$ cat config.mk
export PLATFORM = ihp-sg13g2
export DESIGN_NAME = decode_stage_ctrl
export DESIGN_NICKNAME = d
export VERILOG_FILES = /design/src/rtl/decode_stage_ctrl.sv
export SDC_FILE = /design/constraint.sdc
export NUM_CORES = 1
export LEC_CHECK = 0
export BUFFER_PORTS_ARGS = -buffer_cell sg13g2_buf_2
export CORE_UTILIZATION = 60
export DETAILED_ROUTE_END_ITERATION = 10
export HOLD_SLACK_MARGIN = 0.1
export PLACE_DENSITY = 0.84
export SLEW_MARGIN = 0
export SYNTH_ARGS = -nofsm -noshare
export SYNTH_HDL_FRONTEND = slang
export SYNTH_SLANG_ARGS = --single-unit
$ cat constraint.sdc
create_clock -name clk -period 3.4 [get_ports clk]
set_clock_uncertainty 0.05 [all_clocks]
set_input_delay 0.34 -clock clk [delete_from_list [all_inputs] [get_ports clk]]
set_output_delay 0.34 -clock clk [all_outputs]
set_load 0.05 [all_outputs]
$ cat src/rtl/decode_stage_ctrl.sv
// Registered RV32I/RV64I decode stage: valid/ready handshake, 2-entry skid, flush, illegal flag, PC passthrough, handshake counter.
// Output appears 1 cycle after an input handshake; InReady drops while the skid holds an entry; outputs are held while stalled.
package decode_stage_ctrl_pkg;
  typedef enum logic [1:0] {PCp4_I, PCUPD_I, PCCOND_I} pc_src_t;
  typedef enum logic [2:0] {NO_BRANCH, BEQ_C, BNE_C, BLT_C, BGE_C, BLTU_C, BGEU_C} cond_pc_src_t;
  typedef enum logic [2:0] {ImmNone, Imm11t0, Imm4t0, Imm5t0, ImmS, ImmB, ImmU, ImmJ} imm_src_t;
  typedef enum logic {UPD_PC_IMM, UPD_RS1_IMM} upd_pc_src_t;
  typedef enum logic {SRCB_REG, SRCB_IMM} alu_src_b_t;
  typedef enum logic [3:0] {ALU_ADD, ALU_SUB, ALU_SLL, ALU_SLT, ALU_SLTU, ALU_XOR,
                            ALU_SRL, ALU_SRA, ALU_OR, ALU_AND, ALU_PASSB} alu_op_t;
  typedef enum logic [1:0] {COMP_ALU, COMP_PC_IMM, COMP_PC_P4} compute_src_t;
  typedef enum logic {RES_COMPUTE, RES_MEM} result_src_t;
  typedef enum logic [2:0] {NO_TRUNC, BYTE, HALF_WORD, WORD, BYTE_UNSIGNED,
                            HALF_WORD_UNSIGNED, WORD_UNSIGNED} trunc_src_t;
endpackage

module decode_stage_ctrl
  import decode_stage_ctrl_pkg::*;
#(
  parameter int XLEN  = 32,
  parameter int PC_W  = 32,
  parameter int CNT_W = 32
) (
  input  logic              clk,
  input  logic              reset_n,
  input  logic              Flush,
  input  logic              InValid,
  output logic              InReady,
  input  logic [31:0]       Instr,
  input  logic [PC_W-1:0]   InPC,
  output logic              OutValid,
  input  logic              OutReady,
  output logic [PC_W-1:0]   OutPC,
  output logic              RegWrite,
  output logic              MemEn,
  output logic              MemWrite,
  output logic [XLEN/8-1:0] ByteEn,
  output pc_src_t           PCSrc,
  output cond_pc_src_t      ConditionalPCSrc,
  output imm_src_t          ImmSrc,
  output upd_pc_src_t       UpdatedPCSrc,
  output alu_src_b_t        ALUSrcB,
  output alu_op_t           ALUOp,
  output compute_src_t      ComputeSrc,
  output result_src_t       ResultSrc,
  output trunc_src_t        TruncSrc,
  output logic              WordOp,
  output logic              Illegal,
  output logic [CNT_W-1:0]  DecodeCount
);
  localparam int       BW   = XLEN / 8;
  localparam bit       IS64 = (XLEN == 64);
  localparam imm_src_t C_SHAMT_IMM = IS64 ? Imm5t0 : Imm4t0;

  typedef struct packed {
    logic [PC_W-1:0] pc;
    logic            reg_write;
    logic            mem_en;
    logic            mem_write;
    logic [BW-1:0]   byte_en;
    pc_src_t         pc_src;
    cond_pc_src_t    cond_pc_src;
    imm_src_t        imm_src;
    upd_pc_src_t     upd_pc_src;
    alu_src_b_t      alu_src_b;
    alu_op_t         alu_op;
    compute_src_t    compute_src;
    result_src_t     result_src;
    trunc_src_t      trunc_src;
    logic            word_op;
    logic            illegal;
  } entry_t;

  entry_t           r_main, r_skid, w_dec;
  logic             r_main_vld, r_skid_vld;
  logic [CNT_W-1:0] r_cnt;
  logic             w_ill, w_in_hs, w_out_hs, w_b25_ok, w_unused;
  logic [6:0]       w_opc, w_f7;
  logic [2:0]       w_f3;

  assign w_opc    = Instr[6:0];
  assign w_f3     = Instr[14:12];
  assign w_f7     = Instr[31:25];
  // shamt[5] lives in bit 25, which is reserved on RV32
  assign w_b25_ok = IS64 || !Instr[25];
  assign w_unused = ^{Instr[24:15], Instr[11:7]};

  always_comb begin
    w_dec    = '0;
    w_ill    = 1'b0;
    w_dec.pc = InPC;
    case (w_opc)
      7'b0110011: begin
        w_dec.reg_write = 1'b1;
        if (w_f7 == 7'b0000000) begin
          case (w_f3)
            3'b000:  w_dec.alu_op = ALU_ADD;
            3'b001:  w_dec.alu_op = ALU_SLL;
            3'b010:  w_dec.alu_op = ALU_SLT;
            3'b011:  w_dec.alu_op = ALU_SLTU;
            3'b100:  w_dec.alu_op = ALU_XOR;
            3'b101:  w_dec.alu_op = ALU_SRL;
            3'b110:  w_dec.alu_op = ALU_OR;
            default: w_dec.alu_op = ALU_AND;
          endcase
        end else if (w_f7 == 7'b0100000 && w_f3 == 3'b000) begin
          w_dec.alu_op = ALU_SUB;
        end else if (w_f7 == 7'b0100000 && w_f3 == 3'b101) begin
          w_dec.alu_op = ALU_SRA;
        end else begin
          w_ill = 1'b1;
        end
      end
      7'b0010011: begin
        w_dec.reg_write = 1'b1;
        w_dec.alu_src_b = SRCB_IMM;
        w_dec.imm_src   = Imm11t0;
        case (w_f3)
          3'b000: w_dec.alu_op = ALU_ADD;
          3'b010: w_dec.alu_op = ALU_SLT;
          3'b011: w_dec.alu_op = ALU_SLTU;
          3'b100: w_dec.alu_op = ALU_XOR;
          3'b110: w_dec.alu_op = ALU_OR;
          3'b111: w_dec.alu_op = ALU_AND;
          3'b001: begin
            w_dec.alu_op  = ALU_SLL;
            w_dec.imm_src = C_SHAMT_IMM;
            w_ill         = !(Instr[31:26] == 6'b000000 && w_b25_ok);
          end
          default: begin
            w_dec.alu_op  = Instr[30] ? ALU_SRA : ALU_SRL;
            w_dec.imm_src = C_SHAMT_IMM;
            w_ill         = !((Instr[31:26] == 6'b000000 || Instr[31:26] == 6'b010000) && w_b25_ok);
          end
        endcase
      end
      7'b0011011: begin
        w_dec.reg_write = 1'b1;
        w_dec.alu_src_b = SRCB_IMM;
        w_dec.word_op   = 1'b1;
        w_dec.imm_src   = Imm4t0;
        if (!IS64) w_ill = 1'b1;
        else if (w_f3 == 3'b000) begin
          w_dec.alu_op  = ALU_ADD;
          w_dec.imm_src = Imm11t0;
        end else if (w_f3 == 3'b001 && w_f7 == 7'b0000000) w_dec.alu_op = ALU_SLL;
        else if (w_f3 == 3'b101 && w_f7 == 7'b0000000) w_dec.alu_op = ALU_SRL;
        else if (w_f3 == 3'b101 && w_f7 == 7'b0100000) w_dec.alu_op = ALU_SRA;
        else w_ill = 1'b1;
      end
      7'b0111011: begin
        w_dec.reg_write = 1'b1;
        w_dec.word_op   = 1'b1;
        if (!IS64) w_ill = 1'b1;
        else if (w_f7 == 7'b0000000 && w_f3 == 3'b000) w_dec.alu_op = ALU_ADD;
        else if (w_f7 == 7'b0000000 && w_f3 == 3'b001) w_dec.alu_op = ALU_SLL;
        else if (w_f7 == 7'b0000000 && w_f3 == 3'b101) w_dec.alu_op = ALU_SRL;
        else if (w_f7 == 7'b0100000 && w_f3 == 3'b000) w_dec.alu_op = ALU_SUB;
        else if (w_f7 == 7'b0100000 && w_f3 == 3'b101) w_dec.alu_op = ALU_SRA;
        else w_ill = 1'b1;
      end
      7'b0000011: begin
        w_dec.reg_write  = 1'b1;
        w_dec.mem_en     = 1'b1;
        w_dec.result_src = RES_MEM;
        w_dec.alu_src_b  = SRCB_IMM;
        w_dec.imm_src    = Imm11t0;
        case (w_f3)
          3'b000:  w_dec.trunc_src = BYTE;
          3'b001:  w_dec.trunc_src = HALF_WORD;
          3'b010:  w_dec.trunc_src = WORD;
          3'b100:  w_dec.trunc_src = BYTE_UNSIGNED;
          3'b101:  w_dec.trunc_src = HALF_WORD_UNSIGNED;
          3'b110:  begin w_dec.trunc_src = WORD_UNSIGNED; w_ill = !IS64; end
          3'b011:  begin w_dec.trunc_src = NO_TRUNC;      w_ill = !IS64; end
          default: w_ill = 1'b1;
        endcase
      end
      7'b0100011: begin
        w_dec.mem_en    = 1'b1;
        w_dec.mem_write = 1'b1;
        w_dec.alu_src_b = SRCB_IMM;
        w_dec.imm_src   = ImmS;
        case (w_f3)
          3'b000:  w_dec.byte_en = BW'(8'h01);
          3'b001:  w_dec.byte_en = BW'(8'h03);
          3'b010:  w_dec.byte_en = BW'(8'h0F);
          3'b011:  begin w_dec.byte_en = BW'(8'hFF); w_ill = !IS64; end
          default: w_ill = 1'b1;
        endcase
      end
      7'b1100011: begin
        w_dec.pc_src  = PCCOND_I;
        w_dec.imm_src = ImmB;
        w_dec.alu_op  = ALU_SUB;
        case (w_f3)
          3'b000:  w_dec.cond_pc_src = BEQ_C;
          3'b001:  w_dec.cond_pc_src = BNE_C;
          3'b100:  w_dec.cond_pc_src = BLT_C;
          3'b101:  w_dec.cond_pc_src = BGE_C;
          3'b110:  w_dec.cond_pc_src = BLTU_C;
          3'b111:  w_dec.cond_pc_src = BGEU_C;
          default: w_ill = 1'b1;
        endcase
      end
      7'b1101111: begin
        w_dec.reg_write   = 1'b1;
        w_dec.pc_src      = PCUPD_I;
        w_dec.upd_pc_src  = UPD_PC_IMM;
        w_dec.imm_src     = ImmJ;
        w_dec.compute_src = COMP_PC_P4;
      end
      7'b1100111: begin
        w_dec.reg_write   = 1'b1;
        w_dec.pc_src      = PCUPD_I;
        w_dec.upd_pc_src  = UPD_RS1_IMM;
        w_dec.imm_src     = Imm11t0;
        w_dec.compute_src = COMP_PC_P4;
        w_ill             = (w_f3 != 3'b000);
      end
      7'b0110111: begin
        w_dec.reg_write = 1'b1;
        w_dec.imm_src   = ImmU;
        w_dec.alu_src_b = SRCB_IMM;
        w_dec.alu_op    = ALU_PASSB;
      end
      7'b0010111: begin
        w_dec.reg_write   = 1'b1;
        w_dec.imm_src     = ImmU;
        w_dec.compute_src = COMP_PC_IMM;
      end
      default: w_ill = 1'b1;
    endcase
    // an illegal entry must never write state or redirect the PC
    if (w_ill) begin
      w_dec.reg_write   = 1'b0;
      w_dec.mem_en      = 1'b0;
      w_dec.mem_write   = 1'b0;
      w_dec.byte_en     = '0;
      w_dec.pc_src      = PCp4_I;
      w_dec.cond_pc_src = NO_BRANCH;
      w_dec.word_op     = 1'b0;
    end
    w_dec.illegal = w_ill;
  end

  assign w_in_hs  = InValid && !r_skid_vld;
  assign w_out_hs = r_main_vld && OutReady;

  always_ff @(posedge clk) begin
    if (!reset_n) begin
      r_main     <= '0;
      r_skid     <= '0;
      r_main_vld <= 1'b0;
      r_skid_vld <= 1'b0;
      r_cnt      <= '0;
    end else begin
      if (w_out_hs) r_cnt <= r_cnt + CNT_W'(1);
      if (Flush) begin
        r_main_vld <= 1'b0;
        r_skid_vld <= 1'b0;
      end else if (w_out_hs) begin
        // skid occupied implies InReady was low, so no input competes with the refill
        if (r_skid_vld) begin
          r_main     <= r_skid;
          r_skid_vld <= 1'b0;
        end else if (w_in_hs) begin
          r_main <= w_dec;
        end else begin
          r_main_vld <= 1'b0;
        end
      end else if (!r_main_vld) begin
        if (w_in_hs) begin
          r_main     <= w_dec;
          r_main_vld <= 1'b1;
        end
      end else if (w_in_hs) begin
        r_skid     <= w_dec;
        r_skid_vld <= 1'b1;
      end
    end
  end

  assign InReady          = !r_skid_vld;
  assign OutValid         = r_main_vld;
  assign OutPC            = r_main.pc;
  assign RegWrite         = r_main.reg_write;
  assign MemEn            = r_main.mem_en;
  assign MemWrite         = r_main.mem_write;
  assign ByteEn           = r_main.byte_en;
  assign PCSrc            = r_main.pc_src;
  assign ConditionalPCSrc = r_main.cond_pc_src;
  assign ImmSrc           = r_main.imm_src;
  assign UpdatedPCSrc     = r_main.upd_pc_src;
  assign ALUSrcB          = r_main.alu_src_b;
  assign ALUOp            = r_main.alu_op;
  assign ComputeSrc       = r_main.compute_src;
  assign ResultSrc        = r_main.result_src;
  assign TruncSrc         = r_main.trunc_src;
  assign WordOp           = r_main.word_op;
  assign Illegal          = r_main.illegal;
  assign DecodeCount      = r_cnt;
endmodule
==> metrics.cfg, run 1 <==
[worst_setup_path]
cp_num_buf_inv = 3
required_ns = 3.58
reg2reg_from = r_skid_vld$_SDFFE_PP0P_
critPathTopFamily = simple AND/OR/NAND/NOR gates
crit_arrival_ns = 2.01
crit_top_cell = buf_1
cp-start-kind = register
r2r_slack_ns = 1.57
critPathMaxStageDelay_ns = 0.40
end_kind = register
crit_type = register to register
critical_path.cell_chain = nand2b_1 -> nor3_1 -> buf_1 -> buf_1 -> buf_1 -> nand2_1 -> a21oi_1
cp-startpoint = r_skid_vld$_SDFFE_PP0P_
slowest_stage = nor3_1
worstPathMaxFanout = 8

[floorplan]
dieArea_sq_um = 35900
rows = 40
core_sq_um = 23300
start_util_pct = 61.4
tap_cells = 0
die_h_um = 189
ios = 164
die_w_um = 189

[clock_network]
cts_setup_buffers = 0
clk_pin_slew_ns = 0.03
clock_sinks = 153
post_cts_resized = 0
cts_hold_buf = 22
cts-root-buf = buf_8
cts_buffer_depth = 3
cts_buffers = 49
clkLatencyLatePin_ns = 0.37
cts_tree = done
h-tree-depth = 5

[routing]
finalWirelength_um = 31200
route.detailed.drc = 0
routedWlPerCell_um = 24.2
postRouteAntennaNets = 0
drt_first_iter_violations = 459
num_vias = 7453
drt-vias-per-instance = 5.77
dr.pass1.iters = 5

[synth]
synth_area_per_cell_sq_um = 15.8
synth_comb_area_leader = simple AND/OR/NAND/NOR gates
yosys-top-cells-area = dfrbpq_1, o21ai_1, a21oi_1, nand2_1, buf_1
synth_xor_area_share_pct = 3.35
synth_area_sq_um = 14300
synth.distinct_cells = 32
synth_seq_cells = 153
syn_inst = 908
seq_area_frac_synth_pct = 52.4
yosys.area_share.simple_pct = 20.5
synth_largest_area_cell = dfrbpq_1
synth_top_area_share_pct = 52.4
synth_compound_area_share_pct = 17.8
synth_mux_area_share_pct = 0.254
yosysWarnings = 1

[power]
pwr-share-seq_pct = 51.6
p_leak_nw = 427
p_per_area_nw_per_um2 = 261
ir_drop_v = 0.00497
internal_power_mw = 4.00
clkPwrFrac_pct = 41.6
p_switching_uw = 866
p_sw_share_pct = 17.8
combPwrFrac_pct = 6.7
finalPower_mw = 4.87

[sta]
hold_violations = 0
period_minus_slack_ns = 1.83
relSlewSlack_pct = 81.4
setup_viol = 0
slew_violations = 0
worstMarginPinSlew_ns = 0.467
drv_fanout = 1
min_period_over_period_pct = 53.7
fmax_mhz = 547
fin_setup_tns_ns = 0
rsz0062_at_grt = no

[final_layout]
utilization_pct = 80.0
multi_input_area_sq_um = 5990
seq_area_sq_um = 7500
fill_cells = 915
finalNetCount = 1356
final_layout_size_suffix_gt1_share_pct = 15.5
area_growth_pct = 30.2
n_antenna_cell = 0

[global_route]
overflow = 0
grt_pass1_vias = 7529
grt_pass1_wl_um = 49500
grt_usage_pct = 11.7
grt_max_degree = 17
antenna_found_initial = 0

[placement]
dpl.hpwl_um = 22600
io_buffers = 148
gp_congestion = 0.533

[outcome]
violations = max-fanout violations
outcome = finished with violations

[worst_hold_path]
hold_path_class = input pin to register
hp-start = InPC[3]

[flow_run]
cap_violations = 0

==> final cells by class <==
class	count	area share, %
clock buffer	49	8.08
clock inverter	7	0.205
inverter	24	0.701
multi-input combinational	647	32.2
sequential	153	40.2
tie	153	5.96
timing repair buffer	259	12.7
==> worst min-delay path, stage by stage <==
cell and delay (ns):
buf_2 0.07, nand2_1 0.03, a21oi_1 0.05
==> synthesized netlist by cell type <==
master and n:
or3_1 5, a22oi_1 7, buf_2 10, nor2_1 66
nor3_2 2, or2_1 5, or4_1 5, buf_4 2
buf_8 3, a221oi_1 9, and4_1 3, nand3b_1 4
nor2b_1 11, nor2_2 1, nand3_1 30, xnor2_1 21
a21o_1 4, nor4_1 8, buf_1 68, nand2_1 102
dfrbpq_1 153, a21oi_1 112, inv_1 24, nand2b_1 53
mux2_1 2, xor2_1 12, tiehi 1, nor3_1 14
and2_1 10, nand4_1 17, and3_1 4, o21ai_1 140
==> flip-flops by register name, indices dropped and copies added, names as in the netlist <==
name	count
ResultSrc	1
ConditionalPCSrc	3
RegWrite	1
ComputeSrc	2
ImmSrc	3
PCSrc	2
Illegal	1
UpdatedPCSrc	1
OutValid	1
ByteEn	4
ALUOp	4
OutPC	32
MemEn	1
r_skid	58
ALUSrcB	1
r_skid_vld	1
DecodeCount	32
MemWrite	1
TruncSrc	3
WordOp	1
==> metal layers <==
layer / routed length [um] / track usage (%) / up-vias
Metal5: 20 / 0 / -
Metal4: 1300 / 0.211 / 3
Metal2: 16500 / 30.2 / 3391
Metal1: - / - / 3824
Metal3: 13500 / 17.7 / 235
==> kinds of logic (layout without fill, tap and decap cells) <==
kind of cell,after synthesis,in the layout
other cells,1,153
flops,153,153
simple gates,340,340
mux,2,2
buf+inv,107,339
compound gates,272,272
xor+xnor,33,33
==> through the flow <==
stage	std cells	setup slack (ns)	hold slack, ns	cell area, sq um
2_1_floorplan	1060	1.81	0.217	15400
3_3_place_gp	1213	1.42	0.219	16700
3_5_place_dp	1213	1.37	0.221	16700
4_1_cts	1291	1.62	0.101	18600
5_1_grt	1292	1.42	0.102	18600
6_report	1292	1.57	0.112	18600
==> power groups by stage <==
stage | registers [mW] | clock network, mW | logic (mW)
6_report | 2.51 | 2.03 | 0.327
4_1_cts | 2.51 | 2.03 | 0.320
5_1_grt | 2.51 | 2.12 | 0.356
2_1_floorplan | 2.60 | 0 | 0.135
3_3_place_gp | 2.53 | 0 | 0.296
3_5_place_dp | 2.53 | 0 | 0.301
==> final timing paths <==
path / to / cells after the start
setup / recovery: r_skid[55]$_SDFFE_PN0P_ / 7
setup reg to reg: r_skid[55]$_SDFFE_PN0P_ / 7
hold / removal: r_skid[32]$_SDFFE_PN0P_ / 3
hold reg to reg: WordOp$_SDFFE_PN0P_ / 1
==> layout by cell type, fill, tap and decap left out, drive strengths merged, types with 30 or more instances in the layout <==
cell type  instances
a21oi            112
buf              285
dfrbpq           153
inv               31
nand2            102
nand2b            53
nand3             30
nor2              67
o21ai            140
tiehi            153
Note: power is estimated with default switching activity, not from simulation.
==> inputs of run 2 (changes only) <==
ABC_AREA = 1   (was unset)
CORE_UTILIZATION = 50   (was 60)
PLACE_DENSITY = 0.75   (was 0.84)
clock period = 1.6 ns   (was 3.4 ns; I/O delays follow)
==> run 2 against run 1 <==
Effect of this change:
- the flow finishes with violations (max-fanout violations, negative setup slack)
- via count up 2.8%
- clock power up 110%
- worst setup slack worse by 1.7 ns
- cell count up 9.8%
- wire length about the same
- sequential cell count unchanged
- combinational power up 110%
- worst hold slack better by 0.0095 ns
- total power up 110%
- fmax up 6.8%
- critical path type unchanged
==> metrics.cfg, run 2 <==
[global_route]
grt_usage_pct = 10.5  ; -1.2 points
grt_max_degree = 17  ; unchanged
grt_pass1_wl_um = 49000  ; -1.0%
overflow = 0  ; unchanged
antenna_found_initial = 0  ; unchanged
grt_pass1_vias = 7670  ; +1.9%

[sta]
fin_ws_ns = -0.111  ; -1.68 ns
slew_violations = 0  ; unchanged
rsz0062_at_grt = yes
setup_viol = 9  ; +9
relSlewSlack_pct = 90.1  ; +8.7 points
period_minus_slack_ns = 1.71  ; -0.117 ns
min_period_over_period_pct = 107  ; +53 points
hold_violations = 0  ; unchanged
drv_fanout = 1  ; unchanged
fmax_mhz = 585  ; +6.8%
worstMarginPinSlew_ns = 0.249  ; -0.218 ns

[outcome]
outcome = finished with violations
violations = max-fanout violations, negative setup slack

[final_layout]
finalNetCount = 1480  ; +9.1%
area_growth_pct = 43.5
largest-register = r_skid
final_layout_size_suffix_gt1_share_pct = 19.2  ; +3.7 points
stdcell_count = 1418  ; +9.8%
final_cell_mix = o21ai_1, buf_1, buf_2
largest_register_ffs = 58  ; unchanged
multi_input_area_sq_um = 5150  ; -14%
fill_cells = 1215  ; +33%
n_antenna_cell = 0  ; unchanged
utilization_pct = 72.6  ; -7.4 points
seq_area_sq_um = 7510  ; +0.15%

[worst_setup_path]
crit_arrival_ns = 1.91  ; -0.10 ns
cp-start-kind = register
required_ns = 1.80  ; -1.78 ns
crit_type = register to register
worstPathMaxFanout = 3  ; -5
end_kind = register

[floorplan]
die_h_um = 199  ; +5.1%
core_sq_um = 26600  ; +14%
rows = 43  ; +7.5%
start_util_pct = 50.6  ; -11 points
dieArea_sq_um = 39600  ; +10%
ios = 164  ; unchanged
die_w_um = 199  ; +5.1%
tap_cells = 0  ; unchanged

[worst_hold_path]
hold_path_class = input pin to register

[placement]
io_buffers = 148  ; unchanged
dpl.hpwl_um = 22700  ; +0.35%
gp_congestion = 0.528  ; -0.94%
dp.cells = 1282  ; +5.7%

[synth]
yosys-top-cells-area = dfrbpq_1, o21ai_1, a21oi_1, nand2_1, inv_1
synth.distinct_cells = 24  ; -25%
netlist_top_cells_count = o21ai_1, dfrbpq_1, a21oi_1
synth_top_area_share_pct = 55.7  ; +3.3 points
syn_inst = 883  ; -2.8%
yosysWarnings = 1  ; unchanged
synth-main-ff-cell = dfrbpq_1
synth_area_per_cell_sq_um = 15.2  ; -3.3%
synth_largest_area_cell = dfrbpq_1
yosysMostFrequentCell = o21ai_1
synth_area_sq_um = 13500  ; -5.9%
synth_seq_cells = 153  ; unchanged
seq_area_frac_synth_pct = 55.7  ; +3.3 points

[routing]
route.detailed.drc = 0  ; unchanged
dr.pass1.iters = 5  ; unchanged
drt-vias-per-instance = 5.40  ; -6.3%
finalWirelength_um = 31200  ; about the same
num_vias = 7664  ; +2.8%
drt_first_iter_violations = 457  ; -0.44%
postRouteAntennaNets = 0  ; unchanged
routedWlPerCell_um = 22.0  ; -9.0%

[clock_network]
h-tree-depth = 5  ; unchanged
cts-root-buf = buf_8
cts_tree = done
cts_buffer_depth = 3  ; unchanged
clock_sinks = 153  ; unchanged
clk_pin_slew_ns = 0.03  ; about the same
clkLatencyLatePin_ns = 0.37  ; about the same
cts_buffers = 49  ; unchanged

[power]
p_leak_nw = 592  ; +39%
p_per_area_nw_per_um2 = 537  ; +110%
ir_drop_v = 0.00750  ; +51%
finalPower_mw = 10.4  ; +110%

[flow_run]
cap_violations = 0  ; unchanged

-- run 2: worst max-delay path: stages, from the launching register on --
cell,delay [ns]
dfrbpq_2,0.19
nand2_2,0.06
nor3_2,0.11
nand3_1,0.09
buf_4,0.10
nor2b_2,0.06
nand2_2,0.06
nor2b_2,0.07
nand2_2,0.07
nor2b_2,0.08
nand2_2,0.06
nor2b_2,0.07
nand2_2,0.08
nor2b_2,0.08
nand2_2,0.06
nor2b_1,0.08
and2_1,0.12
buf_2,0.09
nor3_2,0.03
-- run 2: timing repair --
action / CTS / global route
setup endpoints to repair: 9 / 33
endpoints found under the hold margin: 71 / 0
gates resized for setup: 8 / 28
hold buffers: 41 / 0
pin swaps: 6 / 10
setup buffers: 47 / 10
-- run 2: through the flow --
stage	hold WS (ns)	worst slack (ns)	setup TNS [ns]	instance area [sq um]
2_1_floorplan	0.214	-0.228	-1.30	14600
6_report	0.121	-0.111	-0.614	19300
3_5_place_dp	0.229	-0.127	-0.671	16700
5_1_grt	0.109	-0.220	-1.83	19300
3_3_place_gp	0.228	-0.0443	-0.0755	16700
4_1_cts	0.101	-0.0239	-0.0562	19300
-- run 2: worst paths after layout --
path	startpoint	end	slack (ns)	cells after the start
worst max-delay path	OutValid$_SDFFE_PP0P_	DecodeCount[15]$_SDFFE_PN0P_	-0.11	18
worst min-delay path	Instr[6]	r_skid[6]$_SDFFE_PN0P_	0.12	5
worst max register to register	OutValid$_SDFFE_PP0P_	DecodeCount[15]$_SDFFE_PN0P_	-0.11	18
worst min register to register	WordOp$_SDFFE_PN0P_	WordOp$_SDFFE_PN0P_	0.24	2
-- run 2: cell families (layout without fill, tap and decap cells) --
family	count (synthesis)	count (layout)	synth area share, %
compound gates	312	312	21.3
buf+inv	152	535	6.88
flops	153	153	55.7
other cells	1	153	0.0539
simple gates	265	265	16.1
-- run 2: area by class of cell --
class / instances / area share (%)
multi-input cells: 577 / 26.7
flip-flops and latches: 153 / 38.9
inverters: 98 / 2.82
clock inverters: 7 / 0.197
clock buffers: 51 / 7.86
repair buffers: 379 / 17.9
tie cells: 153 / 5.75
-- run 2: metal layers --
metal	GRT usage [%]	vias to the layer above	routed length [um]
Metal1	-	3984	-
Metal2	27.3	3482	17100
Metal3	15.9	196	13200
Metal4	0	2	1010
Metal5	0	-	2
-- run 2: report_power, final --
| group | switching, mW | internal (mW) |
|---|---|---|
| combinational | 0.461 | 0.234 |
| sequential | 0.0391 | 5.32 |
| clock | 1.33 | 2.99 |
| total | 1.83 | 8.54 |
==> inputs of run 3 (changes only) <==
CTS_CLUSTER_DIAMETER = 40   (was unset)
RECOVER_POWER = 25   (was unset)
==> run 3 against run 2 <==
Effect of this change:
- the flow still finishes with violations (max-fanout violations, negative setup slack)
- register-to-register slack about the same
- final area fell by 0.54%
- sequential power about the same
- clock-buffer cell count is the same
- critical path depth did not move
- cell count did not move
- wire length down 0.10%
- fmax hardly changed
- critical endpoint unchanged
==> metrics.cfg, run 3 (synthesis results as in run 2) <==
[outcome]
outcome = finished with violations
violations = max-fanout violations, negative setup slack

[routing]
drt-vias-per-instance = 5.44  ; +0.60%
finalWirelength_um = 31200  ; -0.10%
dr.pass1.iters = 5  ; unchanged
num_vias = 7710  ; +0.60%
routedWlPerCell_um = 22.0  ; -0.10%
drt_first_iter_violations = 468  ; +2.4%
postRouteAntennaNets = 0  ; unchanged
route.detailed.drc = 0  ; unchanged

[worst_setup_path]
critPathTopFamily = simple AND/OR/NAND/NOR gates
crit_arrival_ns = 1.91  ; about the same
worstPathMaxFanout = 3  ; unchanged
critical_path.cell_chain = nand2_2 -> nor3_2 -> nand3_1 -> buf_4 -> nor2b_2 -> nand2_2 -> nor2b_2 -> nand2_2 -> nor2b_2 -> nand2_2 -> nor2b_2 -> nand2_2 -> nor2b_2 -> nand2_2 -> nor2b_1 -> and2_1 -> buf_2 -> nor3_2
crit_type = register to register
cp-start-kind = register
slowest_stage = dfrbpq_2
required_ns = 1.80  ; about the same
end_kind = register
critPathMaxStageDelay_ns = 0.19  ; about the same
crit_top_cell = nand2_2
cp_num_buf_inv = 2  ; unchanged

[global_route]
grt_pass1_vias = 7670  ; unchanged
grt_pass1_wl_um = 49000  ; unchanged
antenna_found_initial = 0  ; unchanged
overflow = 0  ; unchanged
grt_usage_pct = 10.5  ; unchanged
grt_max_degree = 17  ; unchanged

[final_layout]
finalNetCount = 1480  ; unchanged
final_layout_size_suffix_gt1_share_pct = 15.1  ; -4.1 points
area_growth_pct = 42.7
n_antenna_cell = 0  ; unchanged
largest-register = r_skid
utilization_pct = 72.2  ; -0.40 points
largest_register_ffs = 58  ; unchanged
final_cell_mix = buf_1, o21ai_1, tiehi
final_common_cell = buf_1
final_area_sq_um = 19200  ; -0.54%

[floorplan]
core_sq_um = 26600  ; unchanged
rows = 43  ; unchanged
start_util_pct = 50.6  ; unchanged
dieArea_sq_um = 39600  ; unchanged
ios = 164  ; unchanged
die_w_um = 199  ; unchanged
tap_cells = 0  ; unchanged
die_h_um = 199  ; unchanged

[clock_network]
cts_tree = done
clk_pin_slew_ns = 0.03  ; about the same
cts-root-buf = buf_8
clkLatencyLatePin_ns = 0.37  ; about the same
cts_buffers = 49  ; unchanged
clock_sinks = 153  ; unchanged
h-tree-depth = 5  ; unchanged
cts_buffer_depth = 3  ; unchanged

[sta]
fmax_mhz = 585  ; about the same
rsz0062_at_grt = yes
min_period_over_period_pct = 107  ; about the same
relSlewSlack_pct = 89.9  ; -0.21 points
period_minus_slack_ns = 1.71  ; -0.0000390 ns
drv_fanout = 1  ; unchanged
worstMarginPinSlew_ns = 0.254  ; +0.00529 ns
slew_violations = 0  ; unchanged
fin_ws_ns = -0.110  ; +0.0000390 ns
setup_viol = 9  ; unchanged
hold_violations = 0  ; unchanged

[power]
p_leak_nw = 591  ; -0.15%
combPwrFrac_pct = 6.5  ; -0.2 points
p_per_area_nw_per_um2 = 539  ; +0.40%
p_switching_mw = 1.83  ; +0.12%
p_sw_share_pct = 17.6  ; +0.046 points
clkPwrFrac_pct = 41.7  ; about the same
internal_power_mw = 8.53  ; -0.20%
pwr-share-seq_pct = 51.8  ; about the same
finalPower_mw = 10.4  ; -0.15%
ir_drop_v = 0.0109  ; +45%

[flow_run]
cap_violations = 0  ; unchanged

[placement]
io_buffers = 148  ; unchanged
dpl.hpwl_um = 22700  ; unchanged
gp_congestion = 0.528  ; unchanged
place_area_sq_um = 16700  ; unchanged

[worst_hold_path]
hold_path_class = input pin to register

==> run 3: cell count changes in the layout (fill, tap and decap cells not counted) <==
| cell | delta |
|---|---|
| buf_1 | +58 |
| buf_2 | -58 |
==> run 3: cell type report <==
class	instances	area (sq um)
clock inverter	7	38.1
clock buffer	51	1520
tie	153	1110
sequential	153	7510
inverter	98	544
fill	1240	7400
multi-input combinational	577	5150
timing repair buffer	379	3340
==> run 3: per-layer routing <==
layer	share of wire, %	wire (um)	track usage, %	vias to the layer above
Metal1	-	-	-	3987
Metal5	0	0	0	-
Metal3	42	13100	15.9	209
Metal2	55	17100	27.3	3514
Metal4	3.3	1020	0	0
==> run 3: power groups by stage <==
stage | logic (mW) | clock network, mW | registers [mW]
after detailed placement | 0.614 | 0 | 5.40
after floorplan | 0.238 | 0 | 5.55
after CTS | 0.679 | 4.35 | 5.36
after global placement | 0.607 | 0 | 5.40
final | 0.677 | 4.32 | 5.36
after global routing | 0.741 | 4.53 | 5.37
==> run 3: tightest hold or removal path, delay by kind of cell <==
| family | cells | cell delay (ns) |
|---|---|---|
| buffers and inverters | 2 | 0.15 |
| AND/OR/NAND/NOR | 2 | 0.12 |
| AO/OA/AOI/OAI | 1 | 0.07 |
==> run 3: final timing paths <==
check	startpoint	depth (start not counted)	slack, ns	to
max	OutValid$_SDFFE_PP0P_	18	-0.11	DecodeCount[15]$_SDFFE_PN0P_
min	Instr[6]	5	0.12	r_skid[6]$_SDFFE_PN0P_
max reg2reg	OutValid$_SDFFE_PP0P_	18	-0.11	DecodeCount[15]$_SDFFE_PN0P_
min reg2reg	WordOp$_SDFFE_PN0P_	2	0.24	WordOp$_SDFFE_PN0P_
==> run 3: repair_timing <==
item                                   4_1_cts  5_1_grt
cloned                                       0        0
gates resized for setup                      8       28
pin swaps                                    6       10
setup endpoints to repair                    9       33
hold buffers                                41        0
endpoints found under the hold margin       71        0
setup buffers                               47       10
==> run 3: through the flow <==
| stage | hold WS (ns) | cells | TNS [ns] | worst slack (ns) |
|---|---|---|---|---|
| 6_report | 0.120 | 1418 | -0.621 | -0.110 |
| 5_1_grt | 0.109 | 1418 | -1.83 | -0.220 |
| 4_1_cts | 0.101 | 1428 | -0.0562 | -0.0239 |
| 3_5_place_dp | 0.229 | 1282 | -0.671 | -0.127 |
| 3_3_place_gp | 0.228 | 1282 | -0.0755 | -0.0443 |
| 2_1_floorplan | 0.214 | 1035 | -1.30 | -0.228 |
